File: config.mk
export PLATFORM = ihp-sg13g2
export DESIGN_NAME = uart_rx_osr
export DESIGN_NICKNAME = d
export VERILOG_FILES = /design/src/rtl/uart_rx_osr.sv
export SDC_FILE = /design/constraint.sdc
export NUM_CORES = 1
export LEC_CHECK = 0
export ABC_AREA = 1
export BUFFER_PORTS_ARGS = -buffer_cell sg13g2_buf_2
export CAP_MARGIN = 10
export CORE_MARGIN = 22
export CORE_UTILIZATION = 61
export CTS_CLUSTER_SIZE = 7
export DETAILED_ROUTE_END_ITERATION = 8
export PLACE_DENSITY = 0.85
export SYNTH_ARGS = -nofsm -noshare
export SYNTH_HDL_FRONTEND = slang
export SYNTH_SLANG_ARGS = --single-unit
File: constraint.sdc
create_clock -name clk -period 1.42 [get_ports clk]
set_input_delay 0.071 -clock clk [delete_from_list [all_inputs] [get_ports clk]]
set_output_delay 0.071 -clock clk [all_outputs]
set_load 0.02 [all_outputs]
File: src/rtl/uart_rx_osr.sv
// uart_rx_osr: oversampled UART receiver for the echo path.
//   Synchronises rxd, detects the start bit on the sample_tick grid, samples
//   each bit at its centre and hands the byte over a valid/ack handshake.
//   Optional feature macro: UART_RX_PARITY_EN (adds an even-parity bit whose
//   mismatch is ORed into frame_err).
// Ports:
//   clk          system clock, rising edge
//   reset_n      synchronous active-low reset
//   sample_tick  one-clk enable at OSR x baud; all bit timing advances on it
//   rxd          asynchronous serial input, idle high
//   rx_data      received byte, LSB first on the line
//   rx_valid     rx_data holds an unacknowledged byte
//   rx_ack       one-clk consumer pulse, clears rx_valid and overrun_err
//   frame_err    stop bit (or parity) bad on the last frame
//   overrun_err  a frame completed while rx_valid was still set
//   busy         receiver is inside a frame
module uart_rx_osr #(
    parameter int OSR       = 16,
    parameter int DATA_BITS = 8
) (
    input  logic                 clk,
    input  logic                 reset_n,
    input  logic                 sample_tick,
    input  logic                 rxd,
    output logic [DATA_BITS-1:0] rx_data,
    output logic                 rx_valid,
    input  logic                 rx_ack,
    output logic                 frame_err,
    output logic                 overrun_err,
    output logic                 busy
);

    localparam int TW = $clog2(OSR);
    localparam int BW = $clog2(DATA_BITS);
    localparam logic [TW-1:0] T_HALF_LAST = TW'(OSR / 2 - 1);
    localparam logic [TW-1:0] T_FULL_LAST = TW'(OSR - 1);
    localparam logic [TW-1:0] T_ONE       = TW'(1);
    localparam logic [BW-1:0] B_LAST      = BW'(DATA_BITS - 1);
    localparam logic [BW-1:0] B_ONE       = BW'(1);

    typedef enum logic [2:0] {
        S_IDLE,
        S_START,
        S_DATA,
`ifdef UART_RX_PARITY_EN
        S_PARITY,
`endif
        S_STOP
    } state_t;

    state_t               r_state;
    logic                 r_sync1;
    logic                 r_sync2;
    logic [TW-1:0]        r_tcnt;
    logic [BW-1:0]        r_bcnt;
    logic [DATA_BITS-1:0] r_shift;
    logic [DATA_BITS-1:0] r_rx_data;
    logic                 r_rx_valid;
    logic                 r_frame_err;
    logic                 r_overrun_err;
    logic                 r_busy;
`ifdef UART_RX_PARITY_EN
    logic                 r_par_err;
`endif

    logic w_rxs;
    logic w_half;
    logic w_full;
    logic w_done;
    logic w_frame_bad;

    assign w_rxs  = r_sync2;
    assign w_half = (r_tcnt == T_HALF_LAST);
    assign w_full = (r_tcnt == T_FULL_LAST);
    // Frame completes at mid-stop, so back-to-back frames are never missed.
    assign w_done = sample_tick && (r_state == S_STOP) && w_full;
`ifdef UART_RX_PARITY_EN
    assign w_frame_bad = ~w_rxs | r_par_err;
`else
    assign w_frame_bad = ~w_rxs;
`endif

    assign rx_data     = r_rx_data;
    assign rx_valid    = r_rx_valid;
    assign frame_err   = r_frame_err;
    assign overrun_err = r_overrun_err;
    assign busy        = r_busy;

    always_ff @(posedge clk) begin
        if (!reset_n) begin
            r_sync1 <= 1'b1;
            r_sync2 <= 1'b1;
        end else begin
            r_sync1 <= rxd;
            r_sync2 <= r_sync1;
        end
    end

    always_ff @(posedge clk) begin
        if (!reset_n) begin
            r_state       <= S_IDLE;
            r_tcnt        <= '0;
            r_bcnt        <= '0;
            r_shift       <= '0;
            r_rx_data     <= '0;
            r_rx_valid    <= 1'b0;
            r_frame_err   <= 1'b0;
            r_overrun_err <= 1'b0;
            r_busy        <= 1'b0;
`ifdef UART_RX_PARITY_EN
            r_par_err     <= 1'b0;
`endif
        end else begin
            if (sample_tick) begin
                case (r_state)
                    S_IDLE: begin
                        if (!w_rxs) begin
                            r_state <= S_START;
                            r_tcnt  <= '0;
                            r_busy  <= 1'b1;
                        end
                    end
                    S_START: begin
                        if (w_half) begin
                            // Line back high at start centre: glitch, not a frame.
                            if (w_rxs) begin
                                r_state <= S_IDLE;
                                r_busy  <= 1'b0;
                            end else begin
                                r_state <= S_DATA;
                                r_tcnt  <= '0;
                                r_bcnt  <= '0;
                            end
                        end else begin
                            r_tcnt <= r_tcnt + T_ONE;
                        end
                    end
                    S_DATA: begin
                        if (w_full) begin
                            r_tcnt  <= '0;
                            r_shift <= {w_rxs, r_shift[DATA_BITS-1:1]};
                            if (r_bcnt == B_LAST) begin
`ifdef UART_RX_PARITY_EN
                                r_state <= S_PARITY;
`else
                                r_state <= S_STOP;
`endif
                            end else begin
                                r_bcnt <= r_bcnt + B_ONE;
                            end
                        end else begin
                            r_tcnt <= r_tcnt + T_ONE;
                        end
                    end
`ifdef UART_RX_PARITY_EN
                    S_PARITY: begin
                        if (w_full) begin
                            r_tcnt    <= '0;
                            r_par_err <= w_rxs ^ (^r_shift);
                            r_state   <= S_STOP;
                        end else begin
                            r_tcnt <= r_tcnt + T_ONE;
                        end
                    end
`endif
                    S_STOP: begin
                        if (w_full) begin
                            r_tcnt  <= '0;
                            r_state <= S_IDLE;
                            r_busy  <= 1'b0;
                        end else begin
                            r_tcnt <= r_tcnt + T_ONE;
                        end
                    end
                    default: begin
                        r_state <= S_IDLE;
                        r_busy  <= 1'b0;
                    end
                endcase
            end

            if (w_done) begin
                r_rx_data     <= r_shift;
                r_rx_valid    <= 1'b1;
                r_frame_err   <= w_frame_bad;
                // An ack on the completion cycle consumes the old byte.
                r_overrun_err <= r_rx_valid & ~rx_ack;
            end else if (rx_ack && r_rx_valid) begin
                r_rx_valid    <= 1'b0;
                r_overrun_err <= 1'b0;
            end
        end
    end

endmodule

Yosys cells after proc, flatten, opt, wreduce, memory -nomap -nowiden --
Index checks and enable logic that the tools add are counted.
Word-level totals: register bits after elaboration 32, input bits 5, output and inout port bits 12
Operators by class: add/subtract/negate cells 2, eq/ne operators 14, mux-type cells 24, bitwise operators 4, reductions and logical operators 13
Operator list (count):
- $mux W3 | 9
- $reduce_and A6 Y1 | 3
- $ne A2 B2 Y1 const B | 8
- $mux W4 | 3
- $pmux W3 S4 | 1
- $pmux W4 S3 | 1
- $mux W1 | 7
- $eq A3 B2 Y1 const B | 2
- $pmux W3 S2 | 1
- $add A4 B1 Y4 const B | 1
- $eq A4 B3 Y1 const B | 1
- $eq A4 B4 Y1 const B | 1
- $pmux W1 S4 | 1
- $reduce_bool A2 Y1 | 2
- $add A3 B1 Y3 const B | 1
- $eq A3 B1 Y1 const B | 1
- $eq A3 B3 Y1 const B | 1
- $logic_and A1 B1 Y1 | 3
- $logic_not A3 Y1 | 1
- $not A1 Y1 | 3
- $reduce_and A3 Y1 | 1
- $reduce_bool A3 Y1 | 1
- $mux W2 | 1
- $reduce_and A2 Y1 | 1
- 2 further kinds | 2

Depth between registers and ports, before layout --
Gate-level depths: netlist of run 1.
word-level depth 4, mapped depth 9, depth with buffers taken out 9

Least setup slack after synthesis of run 1 --
OpenSTA, ideal clock, no wires.
path type register -> register, start register r_tcnt[0], end register r_frame_err (netlist: frame_err), setup time 0.122 ns, arrival time 0.823 ns, required time 1.298 ns, setup slack 0.475 ns, stages on the path, launching flop included 8, path buffers 1, clock period less this slack 0.945 ns, cells stage by stage dfrbpq_1 > nand2_2 > nor2b_2 > nand2_2 > nor3_2 > buf_8 > o21ai_1 > a21oi_2
Between the ends: cells in the longest elaborated chain, start to end 2
Ends and longest elaborated chain:
- from (decl) | RTL line 54 | logic [TW-1:0] r_tcnt;
- from (signal assigned) | RTL line 135 | r_tcnt <= r_tcnt + T_ONE;
- from (signal assigned) | RTL line 152 | r_tcnt <= r_tcnt + T_ONE;
- from (signal assigned) | RTL line 172 | r_tcnt <= r_tcnt + T_ONE;
- $eq A4 B4 Y1 | RTL line 74 | assign w_full = (r_tcnt == T_FULL_LAST);
- $logic_and A1 B1 Y1 | RTL line 76 | assign w_done = sample_tick && (r_state == S_STOP) && w_full;
- to (signal assigned) | RTL line 185 | r_frame_err <= w_frame_bad;
- to (decl) | RTL line 59 | logic r_frame_err;
No other way between the ends. A chain may end at the register's enable or synchronous reset.

Worst setup path after layout of run 1 --
start register r_tcnt[0], end register r_rx_data[3] (netlist: rx_data[3])
Between the ends: cells in the longest elaborated chain, start to end 2
Ends and longest elaborated chain:
- $eq A4 B4 Y1 | RTL line 74
- $logic_and A1 B1 Y1 | RTL line 76
- to (signal assigned) | RTL line 183 | r_rx_data <= r_shift;
- to (decl) | RTL line 57 | logic [DATA_BITS-1:0] r_rx_data;
No other way between the ends.

==> impl_metrics.py, run 1 <==
metrics = {
    "run_status": {
        "status": "completed",
    },
    "drt": {
        "wire_per_inst_um": 19.6,
        "drt_wl_total_um": 4620,
        "num_vias": 1313,
        "drt_iter0_drc": 119,
        "drc": 0,
        "viasPerCell": 5.56,
        "drtPass1Iterations": 5,
        "metal3_wirelength_um": 1630,
        "antenna_left": 0,
        "dr_wl_metal4_um": 217,
        "wl_metal2_um": 2770,
    },
    "min_path": {
        "min_to": "r_tcnt[0]$_SDFFE_PN0P_",
        "hold_class": "in -> reg",
        "min_from": "sample_tick",
        "hold_depth": 3,
    },
    "place": {
        "dpl_cell_area_mm2": 0.00318,
        "gp_congestion": 0.467,
        "dp_hpwl_um": 3670,
        "place_inst": 224,
        "numPortBuffers": 16,
    },
    "finish": {
        "fillerInstances": 212,
        "drive_gt1_frac": 0.208,
        "instances_no_fill": 236,
        "synthToLayoutAreaGrowth_pct": 16.8,
        "final_util": 0.758,
        "multi_input_area_mm2": 0.00109,
        "regArea_mm2": 0.00152,
        "final_area_mm2": 0.00330,
        "final_net_count": 242,
        "diodes": 0,
    },
    "timing": {
        "setup_viol": 0,
        "drv_fanout": 0,
        "fmax_mhz": 843,
        "hold_viol": 0,
        "finalCritPeriodShare": 0.836,
        "post-route-min-period_ns": 1.19,
        "worst_pin_slew_ns": 0.288,
        "drv_slew": 0,
        "grt_setup_unrepaired": "no",
        "skew_ns": 0.00965,
        "final.setup.tns_ns": 0,
        "maxSlewHeadroom": 0.885,
    },
    "setup_path": {
        "cp-start-kind": "register",
        "r2r-start": "r_tcnt[0]$_SDFFE_PN0P_",
        "arrival_ns": 1.30,
        "reg2reg_to": "rx_data[3]$_SDFFE_PN0P_",
        "end_kind": "register",
        "required_ns": 1.53,
        "r2r_cells": 7,
        "reg2reg_slack_ns": 0.23,
        "path_class": "reg -> reg",
        "path_max_fanout": 8,
    },
    "global_routing": {
        "grt_usage": 0.0543,
        "grt_pass1_wl_um": 7390,
        "grt_start_max_net_pins": 9,
        "antenna_found_initial": 0,
        "grt-ovfl-total": 0,
        "grt_pass1_vias": 1288,
    },
    "power_and_ir_drop": {
        "power_density_mw_per_mm2": 504,
        "total_power_w": 0.00166,
        "p_leak_nw": 77.5,
        "irDropWorstVdd_mv": 4.11,
    },
    "floorplanning": {
        "taps": 0,
        "initial_utilization": 0.649,
        "die_h_um": 112,
        "rows": 17,
        "die_w_um": 112,
        "ios": 17,
        "core-area_mm2": 0.00435,
        "die_area_mm2": 0.0125,
    },
    "logic_synthesis": {
        "synth_seq_area_share": 0.538,
        "syn_inst": 173,
        "synth_area_per_cell_um2": 16.3,
        "synth_ff_type": "dfrbpq_1",
        "yosysUniqueCellTypes": 25,
        "yosys_warnings": 1,
        "netlist_area_mm2": 0.00282,
        "synth-seq-cells": 31,
    },
    "job": {
        "drv_cap": 0,
    },
    "clock_network": {
        "cts_root_buffer": "buf_2",
        "cts.reportedPaths.clkPinSlew_ns": 0.05,
        "clkLatencyLatePin_ns": 0.23,
        "cts.sinks": 31,
        "cts_tree": "done",
        "h-tree-depth": 3,
        "numCtsBuffers": 9,
        "clk_path_buf_depth": 2,
    },
}
[report_power, final]
group | switching, W | internal, W
combinational | 0.0000920 | 0.0000480
sequential | 0.0000155 | 0.00120
clock | 0.000181 | 0.000126
[cell usage after synthesis (2+ instances only)]
| cell | count | share of area |
|---|---|---|
| a21oi_1 | 23 | 0.074 |
| a21oi_2 | 9 | 0.046 |
| buf_2 | 3 | 0.0096 |
| buf_8 | 2 | 0.017 |
| dfrbpq_1 | 31 | 0.54 |
| inv_1 | 19 | 0.037 |
| inv_2 | 2 | 0.0051 |
| nand2_1 | 21 | 0.054 |
| nand2_2 | 3 | 0.012 |
| nand2b_1 | 5 | 0.016 |
| nand3_1 | 5 | 0.016 |
| nor2_1 | 9 | 0.023 |
| nor2_2 | 3 | 0.012 |
| nor2b_1 | 3 | 0.0096 |
| nor2b_2 | 3 | 0.014 |
| nor3_2 | 3 | 0.017 |
| o21ai_1 | 21 | 0.068 |
[how the worst max path moves through the flow]
stage | endpoint | slack (ns) | startpoint | cells after the start
final | rx_data[3]$_SDFFE_PN0P_ | 0.23 | r_tcnt[0]$_SDFFE_PN0P_ | 7
after floorplan | frame_err$_SDFFE_PN0P_ | 0.47 | r_tcnt[0]$_SDFFE_PN0P_ | 7
after global routing | rx_data[3]$_SDFFE_PN0P_ | 0.14 | r_tcnt[0]$_SDFFE_PN0P_ | 7
after detailed placement | rx_data[4]$_SDFFE_PN0P_ | 0.28 | r_tcnt[0]$_SDFFE_PN0P_ | 7
after CTS | rx_data[6]$_SDFFE_PN0P_ | 0.25 | r_tcnt[0]$_SDFFE_PN0P_ | 7
after global placement | rx_data[4]$_SDFFE_PN0P_ | 0.31 | r_tcnt[0]$_SDFFE_PN0P_ | 7
[critical path: stages, from the launching register on]
cell      delay, ns
dfrbpq_1       0.23
nand2_2        0.09
nor2b_2        0.13
nand2_2        0.10
nor3_2         0.09
buf_1          0.19
buf_1          0.16
a21oi_2        0.07
[logic make-up after synthesis]
logic type	after synthesis	synth area share
XOR/XNOR	1	0.00514
flip-flops	31	0.538
buffers and inverters	27	0.0733
AND/OR/NAND/NOR	58	0.185
AO/OA/AOI/OAI	55	0.196
other	1	0.00257
[metal layers]
metal   up-vias  GRT usage  share of wire
Metal2      592      0.151           0.60
Metal5        -          0              0
Metal1      685          -              -
Metal3       36     0.0755           0.35
Metal4        0   0.000386          0.047
[timing repair]
action                                 in CTS  in global routing
setup buffers                               0                  0
hold buffers                                1                  1
endpoints found under the hold margin       1                  1
resized for setup                           0                  0
[registers in the layout, summed over array words and instances, names as in the netlist]
name	cells
r_shift	8
r_sync1	1
r_bcnt	3
r_sync2	1
frame_err	1
busy	1
r_tcnt	4
rx_data	8
r_state	2
overrun_err	1
rx_valid	1
[final cells by class]
class	count	share of cell area
clock buffer	9	0.0248
inverter	21	0.0358
clock inverter	1	0.00165
tie	31	0.0682
multi-input combinational	114	0.330
sequential	31	0.461
timing repair buffer	29	0.0787
[stage by stage]
stage,hold WS [ns],setup WS [ns]
global route,0.0381,0.143
floorplan,0.157,0.475
finish,0.0549,0.233
global placement,0.220,0.311
detailed placement,0.223,0.282
CTS,0.00331,0.254
[placed cells by master, fill, tap and decap left out, types with 3 or more instances in the layout]
cell       n
nand3_1    5
nor2_1     9
dfrbpq_1  31
nand2b_1   5
nand2_1   21
o21ai_1   21
tiehi     31
buf_1     10
nor2b_2    3
inv_1     20
a21oi_1   23
nand2_2    3
buf_2     26
a21oi_2    9
nor3_2     3
nor2b_1    3
nor2_2     3
(Power assumes the default switching activity.)
==> inputs of run 2 (changes only) <==
Settings changed: CORE_UTILIZATION 61 to 52, PLACE_DENSITY 0.85 to 0.77.
Clock period 1.42 ns to 1.05 ns, I/O delays scaled along.
==> impl_metrics.py, run 2 (synthesized netlist as in run 1, its figures left out) <==
metrics = {
    "power_and_ir_drop": {
        "p_int_w": 0.00203,
        "power_density_mw_per_mm2": 688,
        "irDropWorstVdd_mv": 7.11,
        "p_switching_w": 0.000419,
        "p_leak_nw": 124,
        "pwr-share-clk": 0.239,
        "p_sw_frac": 0.171,
        "pwr-share-comb": 0.088,
        "seqPwrFrac": 0.673,
    },
    "clock_network": {
        "cts.reportedPaths.clkPinSlew_ns": 0.04,
        "numCtsBuffers": 9,
        "clkLatencyLatePin_ns": 0.22,
        "cts.sinks": 31,
        "h-tree-depth": 3,
        "cts_tree": "done",
        "cts_root_buffer": "buf_4",
        "clk_path_buf_depth": 2,
    },
    "global_routing": {
        "grt_pass1_vias": 1226,
        "grt_start_max_net_pins": 9,
        "grt-ovfl-total": 0,
        "grt_pass1_wl_um": 6670,
        "antenna_found_initial": 0,
        "grt_usage": 0.0433,
    },
    "drt": {
        "drt_iter0_drc": 48,
        "wire_per_inst_um": 17.4,
        "drtPass1Iterations": 4,
        "drc": 0,
        "num_vias": 1300,
        "drt_wl_total_um": 4350,
        "antenna_left": 0,
        "viasPerCell": 5.20,
    },
    "timing": {
        "drv_fanout": 0,
        "maxSlewHeadroom": 0.927,
        "fmax_mhz": 963,
        "setup_viol": 0,
        "grt_setup_unrepaired": "yes",
        "worst_pin_slew_ns": 0.182,
        "drv_slew": 0,
        "finalCritPeriodShare": 0.989,
        "hold_viol": 0,
        "skew_ns": 0.00575,
        "holdWs_ns": 0.0256,
        "post-route-min-period_ns": 1.04,
    },
    "place": {
        "dpl_cell_area_mm2": 0.00323,
        "dp_hpwl_um": 3100,
        "gp_congestion": 0.476,
        "numPortBuffers": 16,
        "place_inst": 230,
    },
    "setup_path": {
        "end_kind": "register",
        "cp-start-kind": "register",
        "arrival_ns": 1.13,
        "required_ns": 1.15,
        "path_class": "reg -> reg",
        "path_max_fanout": 8,
    },
    "floorplanning": {
        "die_area_mm2": 0.0138,
        "die_h_um": 118,
        "initial_utilization": 0.535,
        "ios": 17,
        "rows": 19,
        "die_w_um": 118,
        "core-area_mm2": 0.00527,
        "taps": 0,
    },
    "finish": {
        "instances_no_fill": 250,
        "diodes": 0,
        "final_area_mm2": 0.00356,
        "final_common_cell": "tiehi",
        "final_util": 0.674,
        "drive_gt1_frac": 0.284,
        "final_net_count": 256,
        "synthToLayoutAreaGrowth_pct": 26.0,
        "final_cell_mix": "tiehi, dfrbpq_1, o21ai_1",
    },
    "job": {
        "drv_cap": 0,
    },
    "run_status": {
        "status": "completed",
    },
    "min_path": {
        "hold_class": "in -> reg",
    },
}
-- run 2: layout make-up --
type	count	area [um2]
Clock buffer	9	131
Multi-Input combinational cell	114	1130
Tie cell	31	225
Clock inverter	1	5.44
Inverter	21	120
Fill cell	275	1720
Sequential cell	31	1530
Timing Repair Buffer	43	419
-- run 2: final timing paths --
| kind | depth (start not counted) | slack [ns] | end | from |
|---|---|---|---|---|
| min | 3 | 0.03 | r_shift[4]$_SDFFE_PN0P_ | reset_n |
| max | 8 | 0.01 | rx_data[0]$_SDFFE_PN0P_ | r_tcnt[0]$_SDFFE_PN0P_ |
| max reg2reg | 8 | 0.01 | rx_data[0]$_SDFFE_PN0P_ | r_tcnt[0]$_SDFFE_PN0P_ |
| min reg2reg | 1 | 0.27 | r_sync2$_SDFF_PN1_ | r_sync1$_SDFF_PN1_ |
-- run 2: repair_timing --
| item | CTS | global route |
|---|---|---|
| gates resized for setup | 1 | 23 |
| hold buffers | 1 | 0 |
| pin swaps | 0 | 8 |
| gates cloned | 0 | 0 |
| setup endpoints to repair | 3 | 23 |
| endpoints found under the hold margin | 1 | 0 |
| setup buffers | 0 | 9 |
-- run 2: power by group through the flow --
stage	clock network (W)	logic, W	registers (W)
floorplan	0	0.000134	0.00166
global placement	0	0.000189	0.00166
detailed placement	0	0.000188	0.00166
CTS	0.000598	0.000193	0.00164
global route	0.000653	0.000246	0.00165
finish	0.000585	0.000216	0.00165
-- run 2: critical path, cell delays in order (launching register included) --
cell and delay [ns]:
dfrbpq_2 0.19, nand2_2 0.08, nor2b_2 0.10, nand2_2 0.09
nor3_2 0.13, buf_2 0.12, buf_8 0.08, o21ai_1 0.08
a21oi_2 0.06
-- run 2: per-stage QoR --
| step | setup WS, ns | TNS, ns | total power [W] |
|---|---|---|---|
| 6_report | 0.0120 | 0 | 0.00245 |
| 5_1_grt | -0.0536 | -0.513 | 0.00255 |
| 4_1_cts | 0.00152 | 0 | 0.00243 |
| 3_5_place_dp | 0.00217 | 0 | 0.00185 |
| 3_3_place_gp | 0.0199 | 0 | 0.00185 |
| 2_1_floorplan | 0.105 | 0 | 0.00179 |
-- run 2: metal layers --
metal | GRT usage | vias up | wire length [um]
Metal1 | - | 723 | -
Metal5 | 0 | - | 0
Metal2 | 0.112 | 557 | 2570
Metal4 | 0 | 0 | 73
Metal3 | 0.0667 | 20 | 1710
==> inputs of run 3 (changes only) <==
Settings changed: MAX_ROUTING_LAYER set to Metal4.
==> impl_metrics.py, run 3 (synthesized netlist as in run 1, its figures left out) <==
metrics = {
    "timing": {
        "grt_setup_unrepaired": "yes",
        "drv_fanout": 0,
        "maxSlewHeadroom": 0.920,
        "finalCritPeriodShare": 0.990,
        "setup_slack_ns": 0.0105,
        "hold_viol": 0,
        "drv_slew": 0,
        "worst_pin_slew_ns": 0.199,
        "setup_viol": 0,
        "final.setup.tns_ns": 0,
        "post-route-min-period_ns": 1.04,
        "fmax_mhz": 962,
        "skew_ns": 0.00601,
    },
    "run_status": {
        "status": "completed",
    },
    "finish": {
        "drive_gt1_frac": 0.284,
        "final_cell_mix": "tiehi, dfrbpq_1, o21ai_1",
        "synthToLayoutAreaGrowth_pct": 26.0,
        "diodes": 0,
        "final_common_cell": "tiehi",
        "final_util": 0.674,
        "final_net_count": 256,
        "instances_no_fill": 250,
        "fillerInstances": 275,
    },
    "setup_path": {
        "required_ns": 1.15,
        "worstSetupStartpoint": "r_tcnt[0]$_SDFFE_PN0P_",
        "slowest_delay_ns": 0.19,
        "slowest_stage": "dfrbpq_2",
        "arrival_ns": 1.14,
        "worst_path_most_repeated_cell": "nand2_2",
        "end_kind": "register",
        "path_max_fanout": 8,
        "path_class": "reg -> reg",
        "cp-start-kind": "register",
        "path_cells": "nand2_2 -> nor2b_2 -> nand2_2 -> nor3_2 -> buf_2 -> buf_8 -> o21ai_1 -> a21oi_2",
        "r2r-start": "r_tcnt[0]$_SDFFE_PN0P_",
    },
    "floorplanning": {
        "initial_utilization": 0.535,
        "die_w_um": 118,
        "core-area_mm2": 0.00527,
        "die_h_um": 118,
        "taps": 0,
        "rows": 19,
        "die_area_mm2": 0.0138,
        "ios": 17,
    },
    "global_routing": {
        "grt_pass1_vias": 1231,
        "grt_pass1_wl_um": 6720,
        "grt_start_max_net_pins": 9,
        "grt_usage": 0.0610,
        "grt-ovfl-total": 0,
        "antenna_found_initial": 0,
    },
    "power_and_ir_drop": {
        "irDropWorstVdd_mv": 7.10,
        "p_int_w": 0.00203,
        "p_sw_frac": 0.172,
        "pwr-share-comb": 0.089,
        "p_leak_nw": 124,
        "p_switching_w": 0.000421,
        "pwr-share-clk": 0.239,
        "power_density_mw_per_mm2": 689,
        "seqPwrFrac": 0.673,
    },
    "drt": {
        "antenna_left": 0,
        "drt_iter0_drc": 55,
        "viasPerCell": 5.13,
        "num_vias": 1282,
        "wire_per_inst_um": 17.4,
        "drt_wl_total_um": 4350,
        "drtPass1Iterations": 4,
        "drc": 0,
    },
    "job": {
        "drv_cap": 0,
    },
    "place": {
        "dp_slack_ns": 0.00217,
        "place_inst": 230,
        "numPortBuffers": 16,
        "dp_hpwl_um": 3100,
        "gp_congestion": 0.584,
    },
    "clock_network": {
        "clk_path_buf_depth": 2,
        "cts.sinks": 31,
        "clkLatencyLatePin_ns": 0.22,
        "cts.reportedPaths.clkPinSlew_ns": 0.04,
        "cts_root_buffer": "buf_4",
        "cts_tree": "done",
        "h-tree-depth": 3,
        "numCtsBuffers": 9,
    },
    "min_path": {
        "min_from": "reset_n",
        "hold_class": "in -> reg",
    },
}
run 3: area by class of cell:
type | count | area (um2) | area share
Clock inverter | 1 | 5.44 | 0.00153
Tie cell | 31 | 225 | 0.0633
Multi-Input combinational cell | 114 | 1130 | 0.318
Timing Repair Buffer | 43 | 419 | 0.118
Sequential cell | 31 | 1530 | 0.429
Clock buffer | 9 | 131 | 0.0367
Inverter | 21 | 120 | 0.0337
run 3: worst max-delay path: cells and delay by family (launching register included):
kind | cells | cell delay [ns]
and+or+nand+nor | 4 | 0.40
AOI/OAI and AO/OA | 2 | 0.14
buffers and inverters | 2 | 0.20
DFF | 1 | 0.19
run 3: routing by layer:
metal,routed length (um),GRT usage
Metal2,2560,0.116
Metal3,1730,0.0656
Metal4,58,0
Metal5,0,-
run 3: what timing repair did:
action | in CTS | in global routing
hold endpoints to repair | 1 | 0
hold buffers | 1 | 0
gates resized for setup | 1 | 23
pin swaps | 0 | 8
setup buffers | 0 | 9
endpoints found under the setup margin | 3 | 23
run 3: path summary, 6_finish.rpt:
path | slack (ns) | cells past startpoint | end
setup / recovery | 0.01 | 8 | rx_data[1]$_SDFFE_PN0P_
hold / removal | 0.03 | 3 | r_shift[4]$_SDFFE_PN0P_
hold reg to reg | 0.27 | 1 | r_sync2$_SDFF_PN1_
setup reg to reg | 0.01 | 8 | rx_data[1]$_SDFFE_PN0P_
run 3: per-stage QoR:
step	total power [W]	area [um2]	hold WS, ns
after CTS	0.00243	3380	0.0240
after global placement	0.00185	3230	0.215
final	0.00245	3560	0.0256
after detailed placement	0.00185	3230	0.219
after floorplan	0.00179	3040	0.138
after global routing	0.00255	3560	0.0301
run 3: power groups by stage:
stage / Sequential, W / Combinational, W / Clock (W)
6_report: 0.00165 / 0.000217 / 0.000584
5_1_grt: 0.00165 / 0.000246 / 0.000653
4_1_cts: 0.00164 / 0.000193 / 0.000598
3_5_place_dp: 0.00166 / 0.000188 / 0
3_3_place_gp: 0.00166 / 0.000189 / 0
2_1_floorplan: 0.00166 / 0.000134 / 0
